**config.mk**
```make
export PLATFORM = ihp-sg13g2
export DESIGN_NAME = ls_sequencer
export DESIGN_NICKNAME = d
export VERILOG_FILES = /design/src/rtl/ls_sequencer_pkg.sv /design/src/rtl/ls_lane_mux.sv /design/src/rtl/ls_sequencer.sv
export SDC_FILE = /design/constraint.sdc
export NUM_CORES = 1
export LEC_CHECK = 0
export ABC_AREA = 1
export BUFFER_PORTS_ARGS = -buffer_cell sg13g2_buf_4
export CAP_MARGIN = 10
export CORE_ASPECT_RATIO = 0.75
export CORE_MARGIN = 25
export CORE_UTILIZATION = 59
export DETAILED_ROUTE_END_ITERATION = 10
export GPL_TIMING_DRIVEN = 0
export PLACE_DENSITY_LB_ADDON = 0.15
export SYNTH_ARGS = -nofsm -noshare
export SYNTH_HDL_FRONTEND = slang
export SYNTH_SLANG_ARGS = --single-unit
```
**constraint.sdc**
```tcl
create_clock -name clock -period 1.8 [get_ports clock]
set_clock_uncertainty 0.05 [all_clocks]
set_input_delay 0.18 -clock clock [delete_from_list [all_inputs] [get_ports clock]]
set_output_delay 0.18 -clock clock [all_outputs]
set_load 0.1 [all_outputs]
```
**src/rtl/ls_sequencer_pkg.sv**
```systemverilog
// Shared load/store definitions: access-size encodings, sequencer state encoding
// and the alignment rule common to the load/store size logic.
package ls_sequencer_pkg;

    localparam logic [1:0] SZ_BYTE = 2'b01;
    localparam logic [1:0] SZ_HALF = 2'b10;
    localparam logic [1:0] SZ_WORD = 2'b11;

    localparam logic [2:0] ST_IDLE  = 3'd0;
    localparam logic [2:0] ST_RD    = 3'd1;
    localparam logic [2:0] ST_WR    = 3'd2;
    localparam logic [2:0] ST_FIN   = 3'd3;
    localparam logic [2:0] ST_FAULT = 3'd4;

    typedef struct packed {
        logic        is_store;
        logic [1:0]  size;
        logic [31:0] addr;
        logic [31:0] wdata;
    } ls_req_t;

    // Size 00 is never legal; halves need even and words need 4-byte alignment.
    function automatic logic ls_bad_access(input logic [1:0] size, input logic [1:0] offset);
        case (size)
            SZ_BYTE: return 1'b0;
            SZ_HALF: return offset[0];
            SZ_WORD: return offset != 2'b00;
            default: return 1'b1;
        endcase
    endfunction

endpackage

```
**src/rtl/ls_lane_mux.sv**
```systemverilog
// Little-endian byte-lane extract (zero-extended) and merge for sub-word accesses.
// Word-sized accesses pass the full word through on extract and wdata on merge.
module ls_lane_mux
    import ls_sequencer_pkg::*;
(
    input  logic [31:0] word,
    input  logic [1:0]  size,
    input  logic [1:0]  offset,
    input  logic [31:0] wdata,
    output logic [31:0] extracted,
    output logic [31:0] merged
);

    always_comb begin
        extracted = word;
        merged    = wdata;
        case (size)
            SZ_BYTE: begin
                extracted = {24'd0, word[{offset, 3'b000} +: 8]};
                merged    = word;
                merged[{offset, 3'b000} +: 8] = wdata[7:0];
            end
            SZ_HALF: begin
                extracted = {16'd0, word[{offset[1], 4'b0000} +: 16]};
                merged    = word;
                merged[{offset[1], 4'b0000} +: 16] = wdata[15:0];
            end
            default: ;
        endcase
    end

endmodule

```
**src/rtl/ls_sequencer.sv**
```systemverilog
// Load/store sequencer: turns one latched request into a read, a write, or a
// read-modify-write on a word-wide memory port with req/ack handshake.
//
// state    | meaning
// ---------+---------------------------------------------------------
// IDLE     | waiting for start; request fields latched on acceptance
// RD       | read cycle, mem_req held until mem_ack
// WR       | write cycle (merged word or full store word), until mem_ack
// FIN      | one-cycle done pulse
// FAULT    | one-cycle err pulse, no memory traffic
module ls_sequencer
    import ls_sequencer_pkg::*;
(
    input  logic        clock,
    input  logic        reset,
    input  logic        start,
    input  logic        is_store,
    input  logic [1:0]  size,
    input  logic [31:0] addr,
    input  logic [31:0] wdata,
    output logic        mem_req,
    output logic        mem_we,
    output logic [31:0] mem_addr,
    output logic [31:0] mem_wdata,
    input  logic [31:0] mem_rdata,
    input  logic        mem_ack,
    output logic        busy,
    output logic        done,
    output logic        err,
    output logic [31:0] load_data
);

    logic [2:0]  state;
    ls_req_t     req_q;
    logic [31:0] rdata_q;
    logic [31:0] lane_word;
    logic [31:0] extracted;
    logic [31:0] merged;

    // Loads extract straight from the returning bus word; the write merges into the captured one.
    assign lane_word = (state == ST_RD) ? mem_rdata : rdata_q;

    ls_lane_mux u_lane_mux (
        .word      (lane_word),
        .size      (req_q.size),
        .offset    (req_q.addr[1:0]),
        .wdata     (req_q.wdata),
        .extracted (extracted),
        .merged    (merged)
    );

    always_ff @(posedge clock or negedge reset) begin
        if (!reset) begin
            state     <= ST_IDLE;
            req_q     <= '0;
            rdata_q   <= '0;
            load_data <= '0;
        end else begin
            case (state)
                ST_IDLE: begin
                    if (start) begin
                        req_q.is_store <= is_store;
                        req_q.size     <= size;
                        req_q.addr     <= addr;
                        req_q.wdata    <= wdata;
                        if (ls_bad_access(size, addr[1:0]))
                            state <= ST_FAULT;
                        else if (is_store && size == SZ_WORD)
                            state <= ST_WR;
                        else
                            state <= ST_RD;
                    end
                end
                ST_RD: begin
                    if (mem_ack) begin
                        rdata_q <= mem_rdata;
                        if (req_q.is_store) begin
                            state <= ST_WR;
                        end else begin
                            load_data <= extracted;
                            state     <= ST_FIN;
                        end
                    end
                end
                ST_WR: begin
                    if (mem_ack)
                        state <= ST_FIN;
                end
                ST_FIN:   state <= ST_IDLE;
                ST_FAULT: state <= ST_IDLE;
                default:  state <= ST_IDLE;
            endcase
        end
    end

    assign mem_req   = (state == ST_RD) || (state == ST_WR);
    assign mem_we    = (state == ST_WR);
    assign mem_addr  = {req_q.addr[31:2], 2'b00};
    assign mem_wdata = (state == ST_WR) ? merged : 32'd0;
    assign busy      = (state != ST_IDLE);
    assign done      = (state == ST_FIN);
    assign err       = (state == ST_FAULT);

endmodule
```
==> metrics.yaml, run 1 <==
sta:
  grt_repair_worst_endpoint: "mem_wdata[16]"
  worstEpCategory: "output port"
clock_network:
  clock_path_buffers: 3
  cts_sinks: 134
  numCtsBuffers: 49
  h-tree-depth: 5
  cts_root_buffer: "buf_8"
yosys:
  syn_area_per_cell_um2: 16.3
  syn_inst: 804
  yosys.area_share.simple: 0.192
  syn_area_um2: 13100
  ys_warn_count: 1
  yosysUniqueCellTypes: 26
  synth-xor-area-share: 0
  yosys_register_bits: 134
  ys_seq_area_frac: 0.499
  synth_compound_area_frac: 0.108
  synth_comb_area_leader: "simple AND/OR/NAND/NOR gates"
  muxShareOfSynthArea: 0.0994
floorplan:
  row_count: 33
  die_x_um: 222
  dieHeight_um: 179
  io_pins: 204
  start_util: 0.613
global_route:
  grt_start_max_net_pins: 17
place:
  place_congestion: 0.559
  dp_hpwl_um: 30100
  io_buffers: 201
outcome:
  first-error: "[ERROR DPL-0038] Utilization greater than 100%, impossible to legalize"
  status: "did not finish"
  stop_stage: "global routing (5_1_grt)"
[per-stage QoR]
step	std cells	area (um^2)	hold WS [ns]	setup slack, ns	util
after CTS	1246	20400	0.00581	0.00112	0.953
after detailed placement	1073	16600	0.233	0.0617	0.772
after global placement	1006	16100	0.226	0.266	0.750
after floorplan	805	13200	0.216	0.00420	-
[logic make-up after synthesis]
group,Yosys count
flops,134
simple gates,311
compound gates,146
other cells,1
mux,72
buf+inv,140
[timing repair]
action	CTS
endpoints found under the setup margin	32
hold endpoints to repair	98
pin swaps	16
hold buffers	98
setup buffers	20
resized for setup	104
[synthesized netlist by cell type (all sizes together)]
cell type	instances	share of area
nor3	4	0.0039
buf	78	0.072
a221oi	8	0.0088
nand2b	19	0.013
nor2	34	0.020
nand3	51	0.035
a22oi	14	0.012
o21ai	50	0.035
and2	13	0.0090
mux2	72	0.099
a21oi	74	0.053
inv	62	0.028
nor2b	19	0.013
tielo	1	0.00055
dfrbpq	134	0.50
nand2	171	0.097
==> run 2: changes to the inputs <==
CORE_ASPECT_RATIO = default   (was 0.75)
CORE_UTILIZATION = 40   (was 59)
==> metrics.yaml, run 2 <==
drt:
  vias_per_cell: 5.73
  drc_errors: 0
  drt.antenna.violating_nets: 0
  vias: 7220
  drt_iter0_drc: 416
  routed_wirelength_um: 40600
  avgRoutedWirePerCell_um: 32.2
  drt-pass1-iter-count: 5
global_route:
  antenna_found_initial: 0
  grt_start_max_net_pins: 17
  grt-ovfl-total: 0
  grt_pass1_wl_um: 58800
  grtUsageTotal: 0.0991
  grt_pass1_vias: 7617
clock_network:
  clkTransAtPathRegs_ns: 0.03
  clock_path_buffers: 3
  cts_root_buffer: "buf_8"
  clk_latency_ns: 0.37
  cts_tree: "built"
  h-tree-depth: 5
  cts_sinks: 134
  numCtsBuffers: 49
cells_and_area:
  syn_to_final_growth_pct: 58.1
  final_util: 0.648
  final_common_cell: "buf_4"
  drive_gt1_frac: 0.324
  reg_top3: "req_q: 37 flops, load_data: 32 flops, rdata_q: 32 flops"
  num_antenna_cells: 0
  fin_nets: 1359
  final_cell_mix: "buf_4 (191), nand2_1 (141), dfrbpq_1 (128)"
  largest-register: "req_q"
  largest_reg_flops: 37
place:
  io_buffers: 201
  dp_slack_ns: -0.0176
  dp_hpwl_um: 31600
  place_congestion: 0.541
yosys:
  syn_area_um2: 13100
  synth_top_area_share: 0.499
  ys_seq_area_frac: 0.499
  syn_inst: 804
  synth_most_common_cell: "nand2_1"
  ys_warn_count: 1
  synth_area_leaders: "dfrbpq_1 (50%), mux2_1 (9.9%), nand2_1 (8.8%)"
  yosysUniqueCellTypes: 26
  syn_area_per_cell_um2: 16.3
  synth_common_cells: "nand2_1 (160), dfrbpq_1 (134), mux2_1 (72)"
  yosys_register_bits: 134
  ys.flop_type: "dfrbpq_1"
  synth_top_cell_by_area: "dfrbpq_1"
worst_setup_path:
  worstPathRequired_ns: 1.57
  crit_fanout: 8
  arrival_ns: 1.53
  cp-end-kind: "primary output"
  criticalPathCategory: "register to primary output"
  cp_slowest_stage_delay_ns: 0.20
  reg2reg_from: "state[0]"
  crit_chain: "nand3_1 -> buf_4 -> buf_16 -> nand2_2 -> nand2_2 -> buf_4 -> buf_8 -> o21ai_1 -> a21oi_2 -> buf_8"
  crit_slowest_cell: "dfrbpq_2"
  startpoint: "req_q[33]"
  startpoint_type: "register"
floorplan:
  core_area_um2: 32100
  row_count: 47
  num_tap_cells: 0
  io_pins: 204
  die_x_um: 231
  dieHeight_um: 231
  fp.dieArea_um2: 53500
  start_util: 0.410
power_and_ir_drop:
  total_power_mw: 21.6
  leakagePower_nw: 927
  power_density_nw_per_um2: 1040
  ir_worst_vdd_v: 0.0202
outcome:
  status: "complete, but fails checks"
  failed_checks: "fanout limit"
run:
  drv_cap: 0
sta:
  drv_slew: 0
  fanout_violations: 1
  hold_ws_ns: 0.0674
  max_freq_mhz: 567
  setup_ws_ns: 0.0362
  hold_viol: 0
  maxSlewHeadroom: 0.895
  setup_tns_ns: 0
  rsz0062_at_grt: "true"
  fin_crit_ns: 1.76
  finalCritPeriodShare: 0.980
  setup-violations-final: 0
  worst_slew_pin_slew_ns: 0.264
min_path:
  min_path_type: "primary input to register"
  min_from: "mem_ack"
-- run 2: cells by family (layout without fill, tap and decap cells) --
kind of cell / count (synthesis) / count (layout) / synth area share
AND/OR/NAND/NOR: 311 / 311 / 0.192
flip-flops: 134 / 134 / 0.499
multiplexers: 72 / 72 / 0.0994
buffers and inverters: 140 / 595 / 0.100
AO/OA/AOI/OAI: 146 / 146 / 0.108
other: 1 / 2 / 0.000552
-- run 2: final cells by class --
class	count	area, um^2
timing repair buffer	401	5820
clock inverter	6	32.7
multi-input combinational	529	5500
fill	1575	11300
inverter	62	381
sequential	134	6580
clock buffer	49	1500
buffer	77	956
tie	2	14.5
-- run 2: final timing paths --
check                                    end  slack (ns)  cells after the start
worst max-delay path            mem_wdata[6]        0.04                     10
worst min-delay path                state[0]        0.07                      4
worst max register to register  load_data[4]        0.23                     11
worst min register to register   rdata_q[25]        0.23                      2
max in group asynchronous        rdata_q[11]        0.63                      6
min in group asynchronous       mem_addr[26]        0.27                      3
-- run 2: what timing repair did --
item                                   4_1_cts  5_1_grt
endpoints found under the hold margin       99        0
resized for setup                           93       54
setup endpoints to repair                   32       33
pin swaps                                    8       20
setup buffers                               19       19
hold buffers                                99        0
-- run 2: where the power goes --
part | internal, mW | switching, mW
Sequential | 6.02 | 0.601
Combinational | 4.07 | 7.10
Clock | 2.64 | 1.11
-- run 2: critical path, delay by kind of cell (launching register included) --
kind	cells	cell delay (ns)
and+or+nand+nor	3	0.27
AOI/OAI and AO/OA	2	0.18
DFF	1	0.20
buffers and inverters	5	0.53
-- run 2: stage by stage --
step	area (um^2)	cells
floorplan	13200	805
global placement	16100	1006
detailed placement	16500	1071
CTS	20300	1243
global route	20800	1260
finish	20800	1260
-- run 2: layer usage --
layer,wire (um),global-route usage,up-vias
Metal5,60,0,-
Metal1,-,-,3653
Metal4,1590,0.00201,6
Metal3,18600,0.164,213
Metal2,20300,0.238,3348
(Power assumes the default switching activity.)
==> run 3: changes to the inputs <==
SYNTH_HIERARCHICAL = 1   (was default)
==> metrics.yaml, run 3 <==
outcome:
  status: "complete, but fails checks"
  failed_checks: "fanout limit, setup timing"
floorplan:
  row_count: 48
  dieHeight_um: 236
  start_util: 0.412
  num_tap_cells: 0
  die_x_um: 236
  fp.dieArea_um2: 55700
  core_area_um2: 33600
  io_pins: 204
global_route:
  grt_start_max_net_pins: 17
  grtUsageTotal: 0.103
  grt_pass1_wl_um: 63100
  antenna_found_initial: 0
  grt-ovfl-total: 0
  grt_pass1_vias: 8404
drt:
  wl_metal2_um: 21200
  highest_layer: "Metal5"
  drt.antenna.violating_nets: 0
  drt-pass1-iter-count: 5
  routed_wirelength_um: 43000
  dr_wl_metal4_um: 2660
  drc_errors: 0
  wl_metal3_um: 19000
  vias: 8046
  avgRoutedWirePerCell_um: 29.4
  drt_iter0_drc: 515
  vias_per_cell: 5.51
yosys:
  ys_seq_area_frac: 0.474
  syn_area_um2: 13800
  synth_area_leaders: "dfrbpq_1 (47%), nand2_1 (11%), mux2_1 (8.1%)"
  yosysUniqueCellTypes: 22
  synth_common_cells: "nand2_1 (204), dfrbpq_1 (134), o21ai_1 (98)"
  syn_area_per_cell_um2: 14.9
  synth_most_common_cell: "nand2_1"
  synth_top_area_share: 0.474
  yosys_register_bits: 134
  ys_warn_count: 4
  ys.flop_type: "dfrbpq_1"
  syn_inst: 930
  synth_top_cell_by_area: "dfrbpq_1"
worst_setup_path:
  cp_slowest_stage_delay_ns: 0.19
  worstPathRequired_ns: 1.57
  reg2reg_from: "state[2]"
  cp.buffers_inverters: 8
  startpoint_type: "register"
  cp_common_cell: "buf_16"
  criticalPathCategory: "register to primary output"
  path_delay_family: "buffers and inverters"
  crit_chain: "inv_2 -> nand3_1 -> buf_4 -> buf_16 -> buf_16 -> buf_16 -> o21ai_1 -> buf_2 -> buf_2 -> nand2_2 -> o21ai_1 -> nand2_1 -> nand3_1 -> nor2b_2 -> buf_8"
  cp-end-kind: "primary output"
  crit_fanout: 7
  crit_slowest_cell: "dfrbpq_2"
  arrival_ns: 1.77
  startpoint: "state[2]"
power_and_ir_drop:
  leakagePower_nw: 952
  p_int_mw: 13.8
  pwr-share-clk: 0.163
  ir_worst_vdd_v: 0.0225
  swShare: 0.403
  net-switching-power_mw: 9.32
  p_seq_frac: 0.287
  power_density_nw_per_um2: 1040
  combinationalPowerShare: 0.550
cells_and_area:
  largest_reg_flops: 37
  stdcell_count: 1460
  reg_top3: "req_q: 37 flops, load_data: 32 flops, rdata_q: 32 flops"
  final_common_cell: "nand2_1"
  register_area_um2: 6570
  largest-register: "req_q"
  multi_input_area_um2: 5860
  drive_gt1_frac: 0.304
  syn_to_final_growth_pct: 60.0
  final_area_um2: 22100
  fillers: 1638
  fin_nets: 1559
  final_cell_mix: "nand2_1 (182), buf_4 (180), buf_1 (162)"
  num_antenna_cells: 0
min_path:
  min_path_type: "primary input to register"
  min_from: "mem_ack"
sta:
  drv_slew: 0
  hold_ws_ns: 0.0793
  setup_ws_ns: -0.197
  hold_viol: 0
  finalCritPeriodShare: 1.11
  fanout_violations: 1
  rsz0062_at_grt: "true"
  max_freq_mhz: 501
  fin_crit_ns: 2.00
  worst_slew_pin_slew_ns: 0.373
  setup-violations-final: 32
  setup_tns_ns: -3.17
  maxSlewHeadroom: 0.851
clock_network:
  cts_root_buffer: "buf_8"
  h-tree-depth: 5
  clkTransAtPathRegs_ns: 0.03
  cts_sinks: 134
  cts_tree: "built"
  clock_path_buffers: 3
  numCtsBuffers: 49
  clk_latency_ns: 0.37
run:
  drv_cap: 0
place:
  placed_cell_area_um2: 17300
  dp_hpwl_um: 31300
  dpl.cell_count: 1201
  io_buffers: 201
  place_congestion: 0.574
==> run 3: cell count changes after synthesis, sizes merged, moves of 8 or more <==
cell | before | now
nor2 | 34 | 88
mux2 | 72 | 62
nand2 | 171 | 212
a221oi | 8 | 0
o21ai | 50 | 98
a22oi | 14 | 0
inv | 62 | 103
and2 | 13 | 0
nand3 | 51 | 43
nand2b | 19 | 9
nor2b | 19 | 60
a21oi | 74 | 35
==> run 3: final cells by class <==
class	instances	share of cell area
sequential	134	0.297
multi-input combinational	611	0.265
clock inverter	6	0.00148
inverter	103	0.0274
buffer	76	0.0470
clock buffer	49	0.0679
timing repair buffer	479	0.294
tie	2	0.000656
==> run 3: worst paths after layout <==
kind,endpoint,slack (ns),cells after the start
max,mem_wdata[24],-0.20,15
min,state[0],0.08,5
max reg2reg,load_data[6],-0.12,21
min reg2reg,load_data[13],0.24,2
max in group asynchronous,mem_addr[21],0.94,4
min in group asynchronous,req_q[27],0.21,2
==> run 3: timing repair <==
action	4_1_cts	5_1_grt
hold buffers	99	0
endpoints found under the hold margin	99	0
pin swaps	48	33
gates cloned	0	0
gates resized for setup	116	39
setup buffers	110	24
endpoints found under the setup margin	52	118
==> run 3: kinds of logic (layout without fill, tap and decap cells) <==
group           count (synthesis)  in the layout  synth area share
other cells                     1              2          0.000525
buf+inv                       184            713             0.117
simple gates                  416            416             0.240
flops                         134            134             0.474
mux                            62             62            0.0813
compound gates                133            133            0.0872
==> run 3: per-layer routing <==
layer	vias up	GRT usage
Metal1	4080	-
Metal2	3615	0.252
Metal3	341	0.163
Metal4	10	0.00742
Metal5	-	0
==> run 3: tightest hold or removal path: cells and delay by family <==
| kind | cells | cell delay [ns] |
|---|---|---|
| AOI/OAI and AO/OA | 1 | 0.08 |
| buffers and inverters | 2 | 0.14 |
| and+or+nand+nor | 2 | 0.07 |
==> run 3: stage by stage <==
stage	worst slack, ns	utilization	total power, mW
6_report	-0.197	0.659	23.1
2_1_floorplan	0.0413	-	14.1
4_1_cts	-0.226	0.655	22.8
5_1_grt	-0.313	0.659	24.1
3_3_place_gp	-0.175	0.500	17.0
3_5_place_dp	-0.344	0.515	17.2
==> run 3: power groups by stage <==
stage                     clock [mW]  sequential [mW]  combinational [mW]
final                           3.78             6.63                12.7
after global placement             0             6.63                10.3
after floorplan                    0             7.45                6.63
after detailed placement           0             6.63                10.6
after global routing            3.94             6.75                13.5
after CTS                       3.80             6.62                12.4
==> run 4: changes to the inputs <==
clock period = 2.3 ns   (was 1.8 ns; I/O delays follow)
==> metrics.yaml, run 4 (same netlist as run 3, synthesis figures left out) <==
outcome:
  status: "complete, but fails checks"
  failed_checks: "fanout limit"
worst_setup_path:
  arrival_ns: 1.87
  criticalPathCategory: "register to primary output"
  path_delay_family: "buffers and inverters"
  cp.buffers_inverters: 7
  crit_fanout: 8
  worstPathRequired_ns: 2.02
  worstSetupPathDepth: 14
  crit_slowest_cell: "dfrbpq_1"
  rr_worst_depth: 15
  cp-end-kind: "primary output"
  cp_common_cell: "buf_8"
  startpoint_type: "register"
  cp_slowest_stage_delay_ns: 0.18
  crit_chain: "buf_8 -> nand3_1 -> buf_4 -> buf_8 -> buf_2 -> buf_4 -> o21ai_1 -> buf_2 -> nand2_1 -> o21ai_1 -> nand2_1 -> nand3_1 -> nor2b_2 -> buf_8"
floorplan:
  dieHeight_um: 236
  die_x_um: 236
  core_area_um2: 33600
  io_pins: 204
  num_tap_cells: 0
  fp.dieArea_um2: 55700
  start_util: 0.412
  row_count: 48
drt:
  vias: 7610
  avgRoutedWirePerCell_um: 29.4
  drt-pass1-iter-count: 5
  drc_errors: 0
  vias_per_cell: 5.51
  wl_metal3_um: 18500
  dr_wl_metal4_um: 1540
  drt.antenna.violating_nets: 0
  wl_metal2_um: 20600
  routed_wirelength_um: 40700
  drt_iter0_drc: 462
cells_and_area:
  drive_gt1_frac: 0.264
  fin_nets: 1480
  largest_reg_flops: 37
  stdcell_count: 1381
  final_util: 0.617
  final_common_cell: "nand2_1"
  final_area_um2: 20800
  largest-register: "req_q"
  final_cell_mix: "nand2_1 (204), buf_4 (202), dfrbpq_1 (132)"
  reg_top3: "req_q: 37 flops, load_data: 32 flops, rdata_q: 32 flops"
  num_antenna_cells: 0
  syn_to_final_growth_pct: 50.0
sta:
  setup-violations-final: 0
  max_freq_mhz: 466
  drv_slew: 0
  hold_ws_ns: 0.0197
  setup_ws_ns: 0.153
  maxSlewHeadroom: 0.855
  fin_crit_ns: 2.15
  fanout_violations: 1
  finalCritPeriodShare: 0.934
  worst_slew_pin_slew_ns: 0.363
  hold_viol: 0
  rsz0062_at_grt: "false"
place:
  place_congestion: 0.554
  dp_slack_ns: -0.0604
  io_buffers: 201
  dpl.cell_count: 1202
  placed_cell_area_um2: 17300
  dp_hpwl_um: 31200
run:
  drv_cap: 0
global_route:
  grt_pass1_vias: 8248
  grt_start_max_net_pins: 17
  grt-ovfl-total: 0
  antenna_found_initial: 0
  grtUsageTotal: 0.0979
  grt_pass1_wl_um: 60200
power_and_ir_drop:
  ir_worst_vdd_v: 0.0190
  power_density_nw_per_um2: 816
  leakagePower_nw: 1000
clock_network:
  cts_root_buffer: "buf_8"
  cts_tree: "built"
  numCtsBuffers: 49
  clock_path_buffers: 3
  clkTransAtPathRegs_ns: 0.02
  h-tree-depth: 5
  cts_sinks: 134
  clk_latency_ns: 0.37
min_path:
  hold_path_depth: 3
  min_path_type: "primary input to register"
-- run 4: changes by cell type in the layout (fill, tap and decap cells not counted), sizes merged --
cell / previous run / this run
buf: 505 / 433
dlygate4sd3: 99 / 92
-- run 4: worst paths after layout --
kind                               start            end  slack [ns]
max                             state[0]  mem_wdata[15]        0.15
max in group asynchronous          reset  load_data[15]        0.96
max reg2reg                     state[1]   load_data[4]        0.66
min reg2reg                load_data[23]  load_data[23]        0.24
min                              size[0]      req_q[64]        0.02
min in group asynchronous          reset    rdata_q[20]        0.38
-- run 4: where the power goes --
group | switching, mW | internal, mW
combinational | 5.58 | 3.23
sequential | 0.479 | 4.70
clock | 0.891 | 2.07
total | 6.95 | 9.99
-- run 4: routing by layer --
layer | up-vias | share of wire | GRT usage
Metal5 | - | 0.000098 | 0
Metal4 | 4 | 0.038 | 0.00213
Metal3 | 194 | 0.45 | 0.159
Metal2 | 3505 | 0.51 | 0.239
Metal1 | 3907 | - | -
-- run 4: what timing repair did --
action                                  in CTS  in global routing
endpoints found under the hold margin       92                  0
setup buffers                               26                  7
pin swaps                                   15                  5
endpoints found under the setup margin      24                 25
gates cloned                                 0                  0
gates resized for setup                     23                 14
hold buffers                                92                  0
-- run 4: layout make-up --
class / count / area, um^2
fillers: 1743 / 12900
flip-flops and latches: 134 / 6570
multi-input cells: 611 / 5680
repair buffers: 396 / 5340
clock buffers: 49 / 1500
plain buffers: 80 / 1030
inverters: 103 / 586
clock inverters: 6 / 32.7
tie cells: 2 / 14.5
-- run 4: worst reg2reg max path, delay by kind of cell, from the launching register on --
| family | cells | stage delay (ns) |
|---|---|---|
| AO/OA/AOI/OAI | 2 | 0.14 |
| AND/OR/NAND/NOR | 6 | 0.38 |
| buffers and inverters | 7 | 0.73 |
| flip-flops | 1 | 0.21 |
-- run 4: per-stage QoR --
step           TNS (ns)  power [mW]
3_3_place_gp          0        13.2
3_5_place_dp    -0.0652        13.4
4_1_cts               0        16.8
5_1_grt               0        17.7
6_report              0        16.9
2_1_floorplan         0        11.0
